--- config.mk ---
export PLATFORM = asap7
export DESIGN_NAME = product_accumulator_flat
export DESIGN_NICKNAME = d
export VERILOG_FILES = /design/src/rtl/booth_pkg.sv /design/src/rtl/product_accumulator_if.sv /design/src/rtl/product_accumulator_sat_add.sv /design/src/rtl/product_accumulator.sv /design/src/flat_wrapper.sv
export SDC_FILE = /design/constraint.sdc
export NUM_CORES = 1
export LEC_CHECK = 0
export ABC_AREA = 1
export BUFFER_PORTS_ARGS = -buffer_cell BUFx2_ASAP7_75t_R
export CORE_AREA = 0.5 0.5 11.7 11.9
export CORNER = TC
export DETAILED_ROUTE_END_ITERATION = 12
export DIE_AREA = 0 0 12.2 12.4
export GPL_TIMING_DRIVEN = 0
export HOLD_SLACK_MARGIN = 2.0
export PLACE_DENSITY_LB_ADDON = 0.25
export SKIP_CTS_REPAIR_TIMING = 1
export SLEW_MARGIN = 20
export SYNTH_ARGS = -nofsm -noshare
export SYNTH_HDL_FRONTEND = slang
export SYNTH_HIERARCHICAL = 1
export SYNTH_MINIMUM_KEEP_SIZE = 0
export SYNTH_SLANG_ARGS = --single-unit
--- constraint.sdc ---
# times in ps, capacitances in fF
create_clock -name clk -period 1185 [get_ports clk]
set_clock_uncertainty 10 [all_clocks]
set_input_delay 237 -clock clk [delete_from_list [all_inputs] [get_ports clk]]
set_output_delay 237 -clock clk [all_outputs]
set_load 0.5 [all_outputs]
--- src/rtl/booth_pkg.sv ---
// Shared widths and state encoding for the booth multiply-accumulate path.
// Imported by the accumulator, its saturating adder and its interface.
package booth_pkg;

  localparam int PROD_W_DEF = 16;
  localparam int ACC_W_DEF  = 24;
  localparam int CNT_W_DEF  = 4;

  typedef enum logic [1:0] {
    IDLE  = 2'd0,
    ACCUM = 2'd1,
    HOLD  = 2'd2
  } acc_state_t;

endpackage

--- src/rtl/product_accumulator_if.sv ---
// Product stream in, burst result out, plus burst control.
// master drives start/len/products/acc_ready; slave is the accumulator.
interface product_accumulator_if
  import booth_pkg::*;
#(
  parameter int PROD_W = PROD_W_DEF,
  parameter int ACC_W  = ACC_W_DEF,
  parameter int CNT_W  = CNT_W_DEF
);

  logic              start;
  logic [CNT_W-1:0]  len;
  logic [PROD_W-1:0] prod;
  logic              prod_valid;
  logic              prod_ready;
  logic [ACC_W-1:0]  acc_out;
  logic              acc_valid;
  logic              acc_ready;
  logic              ovf;
  logic              busy;

  modport master (
    output start,
    output len,
    output prod,
    output prod_valid,
    input  prod_ready,
    input  acc_out,
    input  acc_valid,
    output acc_ready,
    input  ovf,
    input  busy
  );

  modport slave (
    input  start,
    input  len,
    input  prod,
    input  prod_valid,
    output prod_ready,
    output acc_out,
    output acc_valid,
    input  acc_ready,
    output ovf,
    output busy
  );

endinterface

--- src/rtl/product_accumulator_sat_add.sv ---
// Combinational two's-complement adder clamping to the ACC_W range.
// sat flags that the true sum did not fit.
module sat_add
  import booth_pkg::*;
#(
  parameter int ACC_W = ACC_W_DEF
) (
  input  logic [ACC_W-1:0] a,
  input  logic [ACC_W-1:0] b,
  output logic [ACC_W-1:0] y,
  output logic             sat
);

  localparam logic [ACC_W-1:0] MAXV =
    {1'b0, {(ACC_W-1){1'b1}}};
  localparam logic [ACC_W-1:0] MINV =
    {1'b1, {(ACC_W-1){1'b0}}};

  logic [ACC_W:0] sum;
  logic           pos_ovf;
  logic           neg_ovf;

  // One guard bit: top two bits differ exactly on overflow
  assign sum = {a[ACC_W-1], a}
             + {b[ACC_W-1], b};

  assign pos_ovf = ~sum[ACC_W] &  sum[ACC_W-1];
  assign neg_ovf =  sum[ACC_W] & ~sum[ACC_W-1];
  assign sat     = pos_ovf | neg_ovf;

  always_comb begin
    y = sum[ACC_W-1:0];
    unique case (1'b1)
      pos_ovf: y = MAXV;
      neg_ovf: y = MINV;
      default: y = sum[ACC_W-1:0];
    endcase
  end

endmodule

--- src/rtl/product_accumulator.sv ---
// Burst accumulator for booth products with saturation and a held
// result; one product per cycle, result held until acc_ready.
module product_accumulator
  import booth_pkg::*;
#(
  parameter int PROD_W = PROD_W_DEF,
  parameter int ACC_W  = ACC_W_DEF,
  parameter int CNT_W  = CNT_W_DEF
) (
  input logic                 clk,
  input logic                 rst,
  product_accumulator_if.slave bus
);

  acc_state_t       state;
  acc_state_t       state_n;
  logic [ACC_W-1:0] acc;
  logic [ACC_W-1:0] acc_n;
  logic [CNT_W-1:0] cnt;
  logic [CNT_W-1:0] cnt_n;
  logic             ovf;
  logic             ovf_n;

  logic [ACC_W-1:0] prod_ext;
  logic [ACC_W-1:0] sum;
  logic             sat;

  assign prod_ext = {{(ACC_W-PROD_W){bus.prod[PROD_W-1]}},
                     bus.prod};

  sat_add #(
    .ACC_W(ACC_W)
  ) u_sat (
    .a   (acc),
    .b   (prod_ext),
    .y   (sum),
    .sat (sat)
  );

  always_ff @(posedge clk or posedge rst) begin
    if (rst) begin
      state <= IDLE;
      acc   <= '0;
      cnt   <= '0;
      ovf   <= 1'b0;
    end else begin
      state <= state_n;
      acc   <= acc_n;
      cnt   <= cnt_n;
      ovf   <= ovf_n;
    end
  end

  always_comb begin
    state_n = state;
    acc_n   = acc;
    cnt_n   = cnt;
    ovf_n   = ovf;
    unique case (state)
      IDLE: begin
        if (bus.start) begin
          acc_n   = '0;
          ovf_n   = 1'b0;
          cnt_n   = bus.len;
          state_n = (bus.len == '0) ? HOLD : ACCUM;
        end
      end
      ACCUM: begin
        if (bus.prod_valid) begin
          acc_n = sum;
          ovf_n = ovf | sat;
          cnt_n = cnt - CNT_W'(1);
          if (cnt == CNT_W'(1)) state_n = HOLD;
        end
      end
      HOLD: begin
        if (bus.acc_ready) state_n = IDLE;
      end
      default: state_n = IDLE;
    endcase
  end

  // Handshake outputs decode straight from state so reset clears them at once
  assign bus.prod_ready = (state == ACCUM);
  assign bus.acc_valid  = (state == HOLD);
  assign bus.busy       = (state != IDLE);
  assign bus.acc_out    = acc;
  assign bus.ovf        = ovf;

endmodule

--- src/flat_wrapper.sv ---
// flat-port wrapper written by rule: the top's interface ports become plain ports
module product_accumulator_flat import booth_pkg::*;
#(
  parameter int PROD_W = PROD_W_DEF,
  parameter int ACC_W  = ACC_W_DEF,
  parameter int CNT_W  = CNT_W_DEF
)
  (clk, rst, bus_start, bus_len, bus_prod, bus_prod_valid, bus_prod_ready, bus_acc_out, bus_acc_valid, bus_acc_ready, bus_ovf, bus_busy);
  product_accumulator_if #(.PROD_W(PROD_W), .ACC_W(ACC_W), .CNT_W(CNT_W)) bus_i ();
  input logic clk;
  input logic rst;
  input wire logic [$bits(bus_i.start)-1:0] bus_start;
  input wire logic [$bits(bus_i.len)-1:0] bus_len;
  input wire logic [$bits(bus_i.prod)-1:0] bus_prod;
  input wire logic [$bits(bus_i.prod_valid)-1:0] bus_prod_valid;
  output wire logic [$bits(bus_i.prod_ready)-1:0] bus_prod_ready;
  output wire logic [$bits(bus_i.acc_out)-1:0] bus_acc_out;
  output wire logic [$bits(bus_i.acc_valid)-1:0] bus_acc_valid;
  input wire logic [$bits(bus_i.acc_ready)-1:0] bus_acc_ready;
  output wire logic [$bits(bus_i.ovf)-1:0] bus_ovf;
  output wire logic [$bits(bus_i.busy)-1:0] bus_busy;
  assign bus_i.start = bus_start;
  assign bus_i.len = bus_len;
  assign bus_i.prod = bus_prod;
  assign bus_i.prod_valid = bus_prod_valid;
  assign bus_prod_ready = bus_i.prod_ready;
  assign bus_acc_out = bus_i.acc_out;
  assign bus_acc_valid = bus_i.acc_valid;
  assign bus_i.acc_ready = bus_acc_ready;
  assign bus_ovf = bus_i.ovf;
  assign bus_busy = bus_i.busy;
  product_accumulator #(.PROD_W(PROD_W), .ACC_W(ACC_W), .CNT_W(CNT_W)) u_core (.clk(clk), .rst(rst), .bus(bus_i));
endmodule
---- Yosys cells after proc, flatten, opt, wreduce, memory -nomap -nowiden ----
Cells that the tools add are included.
storage, ports and cells
  register bits after elaboration ......... 31
  word-level logic and storage cells ...... 41
  memory bits (read-only) ................. 0
  latch bits .............................. 0
  memories ................................ 0
  output and inout bits ................... 28
  input port bits ......................... 25
  memory bits (writable) .................. 0
operators by class
  mux-type cells .......................... 16
  equal/unequal tests ..................... 7
  add/sub/neg operators ................... 2
  shifts and indexed selects .............. 0
  bitwise logic cells ..................... 6
  divide/modulo/power cells ............... 0
  multiply operators ...................... 0
  magnitude comparators ................... 0
  reductions and logical operators ........ 6
operator list
  cell                   number
  $pmux W24 S2           2
  $mux W24               2
  $add A24 B16 Y25       1
  $mux W2                5
  $mux W4                2
  $pmux W4 S2            1
  $pmux W2 S3            1
  $eq A4 B1 Y1 const B   1
  $logic_not A4 Y1       1
  $ne A2 B1 Y1 const B   2
  $ne A2 B2 Y1 const B   2
  $reduce_and A4 Y1      1
  $reduce_bool A2 Y1     2
  $sub A4 B1 Y4 const B  1
  $reduce_and A3 Y1      1
  $and A1 B1 Y1          2
  $eq A2 B1 Y1 const B   1
  $eq A2 B2 Y1 const B   1
  $logic_not A2 Y1       1
  $mux W1                2
  $not A1 Y1             2
  $or A1 B1 Y1           2
  $pmux W1 S2            1

---- Depth between registers and ports, before layout ----
Gate-level depths: netlist of the first run.
  word-level depth ........................ 7
  mapped depth ............................ 15

---- Hierarchy ----
The synthesis of the first run kept the hierarchy.
modules (own cells, without submodules)
  module               cells each  seq. area each (um2)  area each (um2)  times used
  sat_add              298         0.000                 31.580           1
  product_accumulator  175         11.751                23.809           1

---- Worst setup path after synthesis of the first run ----
OpenSTA, ideal clock, no wires.
  path type ............................... input to register
  start ................................... input bus_prod[10]
  end ..................................... register u_core.ovf, in the netlist u_core/bus.ovf
  setup slack ............................. 574.6 ps
  data arrival time ....................... 581.7 ps
  path buffers ............................ 0
  stages .................................. 13
  setup time .............................. 18.8 ps
  required time ........................... 1,156.2 ps
  path through ............................ XOR2x2 NAND2x1 OAI21x1 AOI21x1 INVx2 OAI21x1 AND2x2 FAx1 AND2x2 INVx1 NAND2x1 AND3x1 OA21x2
on the way
  word-level cells in the longest chain between the ends .. 7
RTL lines
  item                              line                                                                  source
  from (decl)                       flat_wrapper.sv:14                                                    input wire logic [$bits(bus_i.prod)-1:0] bus_prod;
  $add A24 B16 Y25 (*)              product_accumulator_sat_add.sv:25                                     + {b[ACC_W-1], b};
  $not A1 Y1 (on tied branches)     product_accumulator_sat_add.sv:27, product_accumulator_sat_add.sv:28
  $and A1 B1 Y1 (on tied branches)  product_accumulator_sat_add.sv:27, product_accumulator_sat_add.sv:28
  $or A1 B1 Y1 (*)                  product_accumulator_sat_add.sv:29                                     assign sat = pos_ovf | neg_ovf;
  via u_core.sat                    product_accumulator.sv:26                                             logic sat;
  $or A1 B1 Y1 (*)                  product_accumulator.sv:71                                             ovf_n = ovf | sat;
  $mux W1 (*)                       product_accumulator.sv:69                                             if (bus.prod_valid) begin
  $pmux W1 S2 (*)                   product_accumulator.sv:59                                             unique case (state)
  to (signal assigned)              product_accumulator.sv:50                                             ovf <= ovf_n;
  to (decl)                         product_accumulator.sv:21                                             logic ovf;
The timed path passes the listed nets; every way through them passes the cells marked *. The select of a mux whose other input is x is not followed.
A chain may end at the register's enable or synchronous reset.

---- Final worst setup path of the first run ----
  start ................................... input bus_prod[15]
  end ..................................... register u_core.ovf, in the netlist u_core/bus.ovf
The elaborated chain is that of the path after synthesis.

==> impl_results.md, run 1 <==
* Layout area overhead at 14.7%
* ANT cells at 0
* Critical Path Source Type: input port
* CTS tree: built
* Slew Limit Fails at 0
* Nets at 589
* Final Cycle Share at 54.7%
* Starting density of the core at 43.9%
* Drt initial violations at 20
* Top-count cell post-synth: INVx1
* Crit path required time at 1212 ps
* WL M3 at 528 um
* Crit path kind: input port to flip-flop
* Routed M2 length at 402 um
* Core Area at 126 sq um
* Share of cells above drive strength 1 at 30.7%
* Synthesized area per cell at 0.117 sq um
* Die Y at 12.4 um
* Num rows at 42
* Yosys warns at 34
* Seq/Total Area, Yosys at 21.2%
* Setup TNS Final at 0 ps
* Max FO, Critical Path at 18
* Hpwl dp at 850 um
* Maximum VDD drop at 1.86 mV
* Gr usage total at 8.55%
* Max_cap viols at 0
* Via density at 6.17
* Vias in the first global route at 3823
* RePlAce Congestion at 0.533
* Clock Latency Late Sink at 54 ps
* Dominant synthesized flop cell: DFFASRHQNx1
* Final min period at 649 ps
* Synth cell count leaders: 89 x INVx1, 57 x NOR2x1, 50 x NAND2x1
* Gr ovfl total at 0
* Synth cell types at 31
* Wirelength, routed at 1.01 mm
* Cell area power density at 5420 mW/mm^2
* PortBufs at 52
* Hold Fails Final Rpt at 0
* Crit path arrival time at 676 ps
* Die area at 151 sq um
* Post-synth top area share at 21.2%
* Status: completed
* CTS Root Cell: BUFx4
* Critical path endpoint category: flip-flop
* R2R setup slack at 667 ps
* Num CTS Buffers at 5
* Clock buffer depth at 2
* Residual DRC at 0
* WHS at 44.8 ps
* Cell count after synthesis at 473
* Cell Area, Synth at 55.4 sq um
* M4 WL at 53 um
* Routed wire per std cell at 1.56 um
* H-tree depth at 2
* Synth async-reset ratio at 100%
* Register bit count reported by yosys at 31
* Relative slew slack at 55.1%
* Tightest Hold Check Type: flip-flop to flip-flop
* Post-synth top area cell: DFFASRHQNx1
* TritonRoute pass-1 iters at 4
* Global-route wire length before repair at 1.68 mm
* Largest cells by area after synthesis: DFFASRHQNx1 21%, XOR2x2 10%, NOR2x1 9.0%
* # setup viols final at 0
* Die span in x at 12.2 um
* Worst Tran Pin Value at 144 ps
* Reg clk slew, reported paths at 20 ps
* Via count at 3977
* # clock sinks at 31
* Routed Antenna Nets at 0
* Pin count of the biggest net entering global routing at 32
* FMAX at 1540 MHz
* Ports at 53
* RSZ-0062 raised after global routing: false
* LEAKAGE at 43.8 nW
==> registers in the layout (all words and copies together), names as in the netlist <==
name and flops:
u_core/cnt 4, u_core/state 2, u_core/bus.acc_out 24, u_core/bus.ovf 1
==> logic make-up (layout without fill, tap and decap cells) <==
| kind of cell | Yosys count | in the layout | share of synthesized area, % |
|---|---|---|---|
| other | 1 | 31 | 0.0790 |
| AOI/OAI and AO/OA | 134 | 134 | 27.7 |
| DFF | 31 | 31 | 21.2 |
| and+or+nand+nor | 150 | 150 | 25.7 |
| xor gates and xnor gates | 53 | 53 | 15.3 |
| buffers and inverters | 101 | 159 | 8.92 |
| adders and majority gates | 3 | 3 | 0.974 |
==> report_power, final <==
part	internal, W	leakage [nW]	switching [W]
logic	0.000120	38.2	0.000149
clock network	0.00000847	0.665	0.0000102
registers	0.0000456	5.00	0.0000108
total	0.000174	43.8	0.000170
==> critical path, cell delays in order <==
cell     delay, ps
BUFx2           45
XOR2x2          45
NAND2x1         28
NOR2x1          22
INVx1           21
NOR2x1          16
OAI21x1         15
AND2x2          29
FAx1            41
AND2x2          35
INVx1           50
NAND2x1         35
AND3x1          28
OA21x2          22
==> placed cells by master, fill, tap and decap left out, types with 4 or more instances in the layout <==
cell type and count:
AO21x2 11, AO21x1 27, TIEHIx1 31, OAI21x1 36, BUFx4 5, AOI21x1 31, OAI22x1 24, INVx1 88
NAND2x2 6, AND2x2 21, NOR2x1 57, BUFx2 56, XNOR2x2 17, DFFASRHQNx1 31, NAND2x1 50, OA21x2 4
NAND3x1 4, XOR2x2 36
==> stage by stage <==
stage	setup WS (ps)	instance area (sq um)	std cells	utilization (%)	power, W
4_1_cts	534	63.5	645	50.4	0.000347
5_1_grt	514	63.5	645	50.4	0.000362
2_1_floorplan	575	56.7	503	-	0.000291
3_3_place_gp	482	62.9	639	49.9	0.000326
3_5_place_dp	478	63.0	639	49.9	0.000327
6_report	536	63.5	645	50.4	0.000344
==> final cells by class <==
cell class	instances	area, sq um
clock buffers	6	0.583
repair buffers	52	3.79
fillers	744	62.6
well taps	84	2.45
inverters	93	4.18
tie cells	31	1.36
plain buffers	8	0.773
flip-flops and latches	31	11.8
multi-input cells	340	38.7
==> metal layers <==
| layer | part of all wire, % | track usage [%] | up-vias |
|---|---|---|---|
| M7 | 0 | 0 | - |
| M6 | 0 | 0 | 0 |
| M5 | 2.3 | 1.88 | 0 |
| M4 | 5.3 | 1.85 | 29 |
| M3 | 52 | 18.6 | 125 |
| M2 | 40 | 18.9 | 2194 |
| M1 | - | - | 1629 |
==> path summary, 6_finish.rpt <==
check,to,start,depth (start not counted)
setup / recovery,u_core/bus.ovf,bus_prod[15],14
hold / removal,u_core/bus.acc_out[15],u_core/bus.acc_out[15],1
setup reg to reg,u_core/bus.ovf,u_core/bus.acc_out[14],14
hold reg to reg,u_core/bus.acc_out[15],u_core/bus.acc_out[15],1
max in group asynchronous,u_core/bus.acc_out[9],rst,2
min in group asynchronous,u_core/bus.acc_out[20],rst,2
Power figures use the tool's default switching activity.
==> inputs of run 2 (changes only) <==
--- a/config.mk
+++ b/config.mk
@@ -5,12 +5,12 @@
 export SDC_FILE = /design/constraint.sdc
 export NUM_CORES = 1
 export LEC_CHECK = 0
-export ABC_AREA = 1
+export ABC_AREA = 0
 export BUFFER_PORTS_ARGS = -buffer_cell BUFx2_ASAP7_75t_R
-export CORE_AREA = 0.5 0.5 11.7 11.9
+export CORE_AREA = 0.5 0.5 10.9 11.1
 export CORNER = TC
 export DETAILED_ROUTE_END_ITERATION = 12
-export DIE_AREA = 0 0 12.2 12.4
+export DIE_AREA = 0 0 11.4 11.6
 export GPL_TIMING_DRIVEN = 0
 export HOLD_SLACK_MARGIN = 2.0
 export PLACE_DENSITY_LB_ADDON = 0.25
==> constraint.sdc (replaced) <==
# times in ps, capacitances in fF
create_clock -name clk -period 540 [get_ports clk]
set_clock_uncertainty 10 [all_clocks]
set_input_delay 108 -clock clk [delete_from_list [all_inputs] [get_ports clk]]
set_output_delay 108 -clock clk [all_outputs]
set_load 0.5 [all_outputs]
==> run 2 against run 1 <==
  * Register-to-register slack got worse by 650 ps
  * Count of clock-buffer cells in the layout stayed put
  * Combinational power rose by 140%
  * Total power is 130% higher
  * Cell count shrank 17%
  * Critical path depth did not move
  * Non-clock buffer count is 9 higher
  * Area after synthesis shrank 15%
  * Via count decreased by 6.1%
  * Sequential power is 120% higher
  * Core utilization increased by 0.74 points
  * Worst hold slack improved by 4.6 ps
==> impl_results.md, run 2 <==
* Status: completed
* Hpwl dp at 729 um
* Cell count after synthesis at 369
* Post-synth top area share at 24.8%
* CTS Root Cell: BUFx2
* # fillers at 639
* Area fraction in and, or, nand and nor cells after synthesis at 20.0%
* Reg area at 11.8 sq um
* Core Area at 109 sq um
* H-tree depth at 2
* Synth cell count leaders: 39 x INVx1, 32 x AND2x2, 31 x DFFASRHQNx1
* Register bit count reported by yosys at 31
* Footprint of the multi-input gates at 32.4 sq um
* Placed Cells at 528
* LEAKAGE at 40.2 nW
* Crit path required time at 573 ps
* Final min period at 528 ps
* WHS at 49.3 ps
* Routed Antenna Nets at 0
* Post-synth top area cell: DFFASRHQNx1
* Max FO, Critical Path at 41
* PortBufs at 51
* Critical Path Source Type: input port
* Reg clk slew, reported paths at 27 ps
* Via density at 6.94
* Adder-cell share of the synthesized area at 5.86%
* Tightest Hold Check Type: flip-flop to flip-flop
* Drt initial violations at 112
* Complex-gate fraction of the synthesized area at 28.4%
* Share of cells above drive strength 1 at 55.4%
* Hold Fails Final Rpt at 0
* Residual DRC at 0
* CTS tree: built
* Nets at 488
* Die Y at 11.6 um
* Wirelength, routed at 955 um
* Hold Path Cell Cnt at 1
* Max_cap viols at 0
* # clock sinks at 31
* Largest cells by area after synthesis: DFFASRHQNx1 25%, XOR2x2 10%, AND2x2 5.9%
* Largest family of logic cells by synthesized area: compound AO/OA/AOI/OAI gates
* FMAX at 1890 MHz
* ANT cells at 0
* Top-count cell post-synth: INVx1
* R2r worst-path depth at 14
* Ports at 53
* Hold_sp: u_core/cnt[2]
* Die area at 132 sq um
* Relative slew slack at 55.0%
* CP startpoint: bus_prod[15]
* Starting density of the core at 43.6%
* Gr ovfl total at 0
* Clock Latency Late Sink at 51 ps
* Worst reg2reg startpoint: u_core/bus.acc_out[4]
* Routed wire per std cell at 1.78 um
* Critical path endpoint category: flip-flop
* Synth async-reset ratio at 100%
* Num rows at 39
* Pin count of the biggest net entering global routing at 42
* Crit path kind: input port to flip-flop
* TritonRoute pass-1 iters at 3
* Seq/Total Area, Yosys at 24.8%
* Layout area overhead at 17.3%
* Gr usage total at 8.77%
* Maximum VDD drop at 3.49 mV
* Die span in x at 11.4 um
* Yosys warns at 34
* Global-route wire length before repair at 1.55 mm
* Dominant synthesized flop cell: DFFASRHQNx1
* # setup viols final at 0
* Final Non-Filler Cells at 538
* RePlAce Congestion at 0.543
* Num CTS Buffers at 5
* Synthesized area per cell at 0.128 sq um
* Cell area power density at 14300 mW/mm^2
* R2R setup slack at 14 ps
* Capture point of the worst reg-to-reg path: u_core/bus.acc_out[18]
* XOR/XNOR share of the synthesized area at 14.2%
* Synth cell types at 40
* Worst Tran Pin Value at 144 ps
* Crit path arrival time at 561 ps
* Slew Limit Fails at 0
* Commonest non-fill, non-tap cell in the layout: BUFx2
* Setup crit end: u_core/bus.acc_out[18]
* Max reg flops at 24
* Final Cycle Share at 97.8%
* RSZ-0062 raised after global routing: false
* Clock buffer depth at 2
* Via count at 3734
* Cell Area, Synth at 47.3 sq um
* Most frequent cells in the layout: 63 x BUFx2, 37 x INVx1, 32 x AND2x2
* Vias in the first global route at 3428
run 2: report_power, final:
group	internal [W]	total (W)	switching (W)
Clock	0.0000113	0.0000330	0.0000217
Sequential	0.000112	0.000125	0.0000130
Combinational	0.000358	0.000634	0.000276
Total	0.000481	0.000792	0.000311
run 2: critical path, cell delays in order:
cell and delay, ps:
BUFx6f 28, XOR2x2 48, AND2x2 28, AND3x1 29, OA21x2 22, OA21x2 24
NOR2x1 14, AO21x1 24, BUFx2 25, FAx1 64, AND2x2 37, BUFx2 32
AO21x2 31, AO32x2 33
run 2: logic make-up (layout without fill, tap and decap cells):
logic type | count (synthesis) | in the layout
AO/OA/AOI/OAI | 117 | 117
AND/OR/NAND/NOR | 104 | 104
buffers and inverters | 54 | 115
XOR/XNOR | 42 | 42
flip-flops | 31 | 31
adder cells (fa/ha/maj) | 20 | 20
other | 1 | 31
run 2: worst min path at each step:
stage / end / slack, ps
finish: u_core/cnt[2] / 49
global route: u_core/cnt[2] / 51
CTS: u_core/cnt[2] / 49
detailed placement: u_core/cnt[2] / 50
global placement: u_core/cnt[2] / 50
floorplan: u_core/cnt[2] / 48
run 2: stage by stage:
step / utilization [%] / power (W) / TNS [ps] / setup WS (ps) / area [sq um]
floorplan: - / 0.000666 / 0 / 12.6 / 48.6
detailed placement: 50.3 / 0.000751 / -2628 / -118 / 54.6
global route: 51.1 / 0.000825 / 0 / 1.69 / 55.5
global placement: 50.3 / 0.000747 / -2606 / -117 / 54.6
CTS: 50.7 / 0.000785 / -1319 / -65.6 / 55.1
finish: 51.1 / 0.000792 / 0 / 11.9 / 55.5
run 2: layout make-up:
cell class / instances / area share, %
Buffer: 14 / 2.50
Clock buffer: 6 / 0.788
Inverter: 40 / 3.23
Multi-Input combinational cell: 283 / 58.3
Sequential cell: 31 / 21.2
Tap cell: 78 / 4.10
Tie cell: 31 / 2.44
Timing Repair Buffer: 55 / 7.46
run 2: layer usage:
| metal | GRT usage (%) | vias up | routed length [um] |
|---|---|---|---|
| M3 | 18.0 | 157 | 482 |
| M4 | 1.60 | 36 | 51 |
| M2 | 20.9 | 2065 | 396 |
| M1 | - | 1476 | - |
| M5 | 2.18 | 0 | 25 |
| M6 | 0 | 0 | 0 |
| M7 | 0 | - | 0 |
==> inputs of run 3 (changes only) <==
--- a/config.mk
+++ b/config.mk
@@ -7,10 +7,10 @@
 export LEC_CHECK = 0
 export ABC_AREA = 0
 export BUFFER_PORTS_ARGS = -buffer_cell BUFx2_ASAP7_75t_R
-export CORE_AREA = 0.5 0.5 10.9 11.1
+export CORE_AREA = 1 1 11.4 11.6
 export CORNER = TC
 export DETAILED_ROUTE_END_ITERATION = 12
-export DIE_AREA = 0 0 11.4 11.6
+export DIE_AREA = 0 0 12.4 12.6
 export GPL_TIMING_DRIVEN = 0
 export HOLD_SLACK_MARGIN = 2.0
 export PLACE_DENSITY_LB_ADDON = 0.25
==> run 3 against run 2 <==
  * Sequential share of layout area decreased by 0.072 points
  * Cell area increased by 0.34%
  * Flip-flop and latch count unchanged
  * Largest cell class unchanged
  * Largest power group unchanged
  * Register-to-register slack improved by 2 ps
  * First-iteration DRC count decreased by 8.9%
  * Via count increased by 2.8%
  * Die area increased by 18%
  * Critical path type unchanged
==> impl_results.md, run 3 (synthesis gave the netlist of run 2 again) <==
* Status: completed
* Max reg flops at 24
* Max_cap viols at 0
* Clock Latency Late Sink at 52 ps
* Final Core Density at 52.4%
* Commonest non-fill, non-tap cell in the layout: BUFx2
* Final min period at 527 ps
* Die span in x at 12.4 um
* RSZ-0062 raised after global routing: false
* # setup viols final at 0
* Starting density of the core at 44.5%
* Tightest Hold Check Type: flip-flop to flip-flop
* Gr usage total at 7.68%
* Via density at 7.16
* Gr ovfl total at 0
* TritonRoute pass-1 iters at 4
* Wirelength, routed at 979 um
* Global-route wire length before repair at 1.60 mm
* ANT cells at 0
* Core Area at 106 sq um
* Crit path required time at 577 ps
* Num CTS Buffers at 5
* Footprint of the multi-input gates at 32.4 sq um
* Worst Tran Pin Value at 143 ps
* Reg area at 11.8 sq um
* Clock buffer depth at 2
* RePlAce Congestion at 0.559
* Routed wire per std cell at 1.83 um
* PortBufs at 51
* CTS Root Cell: BUFx2
* Die Y at 12.6 um
* Layout area overhead at 17.7%
* Vias in the first global route at 3487
* Critical path endpoint category: flip-flop
* Via count at 3840
* R2r worst-path depth at 14
* Nets at 486
* Crit path kind: input port to flip-flop
* CTS tree: built
* # fillers at 605
* H-tree depth at 2
* Hold Path Cell Cnt at 1
* Pin count of the biggest net entering global routing at 42
* R2R setup slack at 16 ps
* LEAKAGE at 40.6 nW
* FMAX at 1900 MHz
* Share of cells above drive strength 1 at 56.1%
* Reg clk slew, reported paths at 30 ps
* Routed Antenna Nets at 0
* Hpwl dp at 753 um
* Most frequent cells in the layout: 61 x BUFx2, 34 x INVx1, 32 x AND2x2
* Setup TNS Final at 0 ps
* Drt initial violations at 102
* Crit path arrival time at 565 ps
* Maximum VDD drop at 3.80 mV
* Ports at 53
* Hold Fails Final Rpt at 0
* Critical Path Source Type: input port
* Slew Limit Fails at 0
* Die area at 156 sq um
* Final Cycle Share at 97.6%
* # clock sinks at 31
* Residual DRC at 0
* Num rows at 38
* Relative slew slack at 55.4%
* Max FO, Critical Path at 41
* Cell area power density at 14400 mW/mm^2
## run 3: metrics by stage
step                      hold slack (ps)  cell area (sq um)  power, W  cells  setup WS [ps]
after global placement               52.0               54.6  0.000748    526           -118
after global routing                 52.1               55.7  0.000838    536           1.59
after detailed placement             50.8               54.6  0.000752    526           -119
after floorplan                      48.2               48.6  0.000666    399           12.6
final                                51.1               55.7  0.000803    536           12.8
after CTS                            50.4               55.4  0.000800    534          -65.2
## run 3: worst max-delay path, stage by stage
cell    delay [ps]
BUFx6f          30
XOR2x2          48
AND2x2          29
AND3x1          29
OA21x2          23
OA21x2          24
NOR2x1          14
AO21x1          24
BUFx2           26
FAx1            72
AND2x2          40
BUFx3           27
AO21x2          28
AO32x2          33
## run 3: power breakdown
part	internal, W	switching, W	leakage [nW]
registers	0.000112	0.0000138	5.21
clock network	0.0000235	0.0000239	0.887
logic	0.000355	0.000275	34.5
## run 3: cell type report
class / instances / area share, %
Tie cell: 31 / 2.43
Tap cell: 76 / 3.98
Inverter: 40 / 3.30
Timing Repair Buffer: 53 / 7.12
Sequential cell: 31 / 21.1
Multi-Input combinational cell: 283 / 58.1
Buffer: 14 / 2.54
Clock buffer: 8 / 1.41
## run 3: path summary, 6_finish.rpt
path | from | end
worst max-delay path | bus_prod[15] | u_core/bus.acc_out[8]
worst min-delay path | u_core/cnt[2] | u_core/cnt[2]
worst max register to register | u_core/bus.acc_out[3] | u_core/bus.acc_out[8]
worst min register to register | u_core/cnt[2] | u_core/cnt[2]
max in group asynchronous | rst | u_core/bus.acc_out[14]
min in group asynchronous | rst | u_core/cnt[3]
## run 3: per-layer routing
metal	wire length, um	track usage [%]	part of all wire, %
M2	378	18.2	39
M6	0	0	0
M4	107	2.54	11
M3	458	14.6	47
M7	0	0	0
M5	34	2.40	3.5
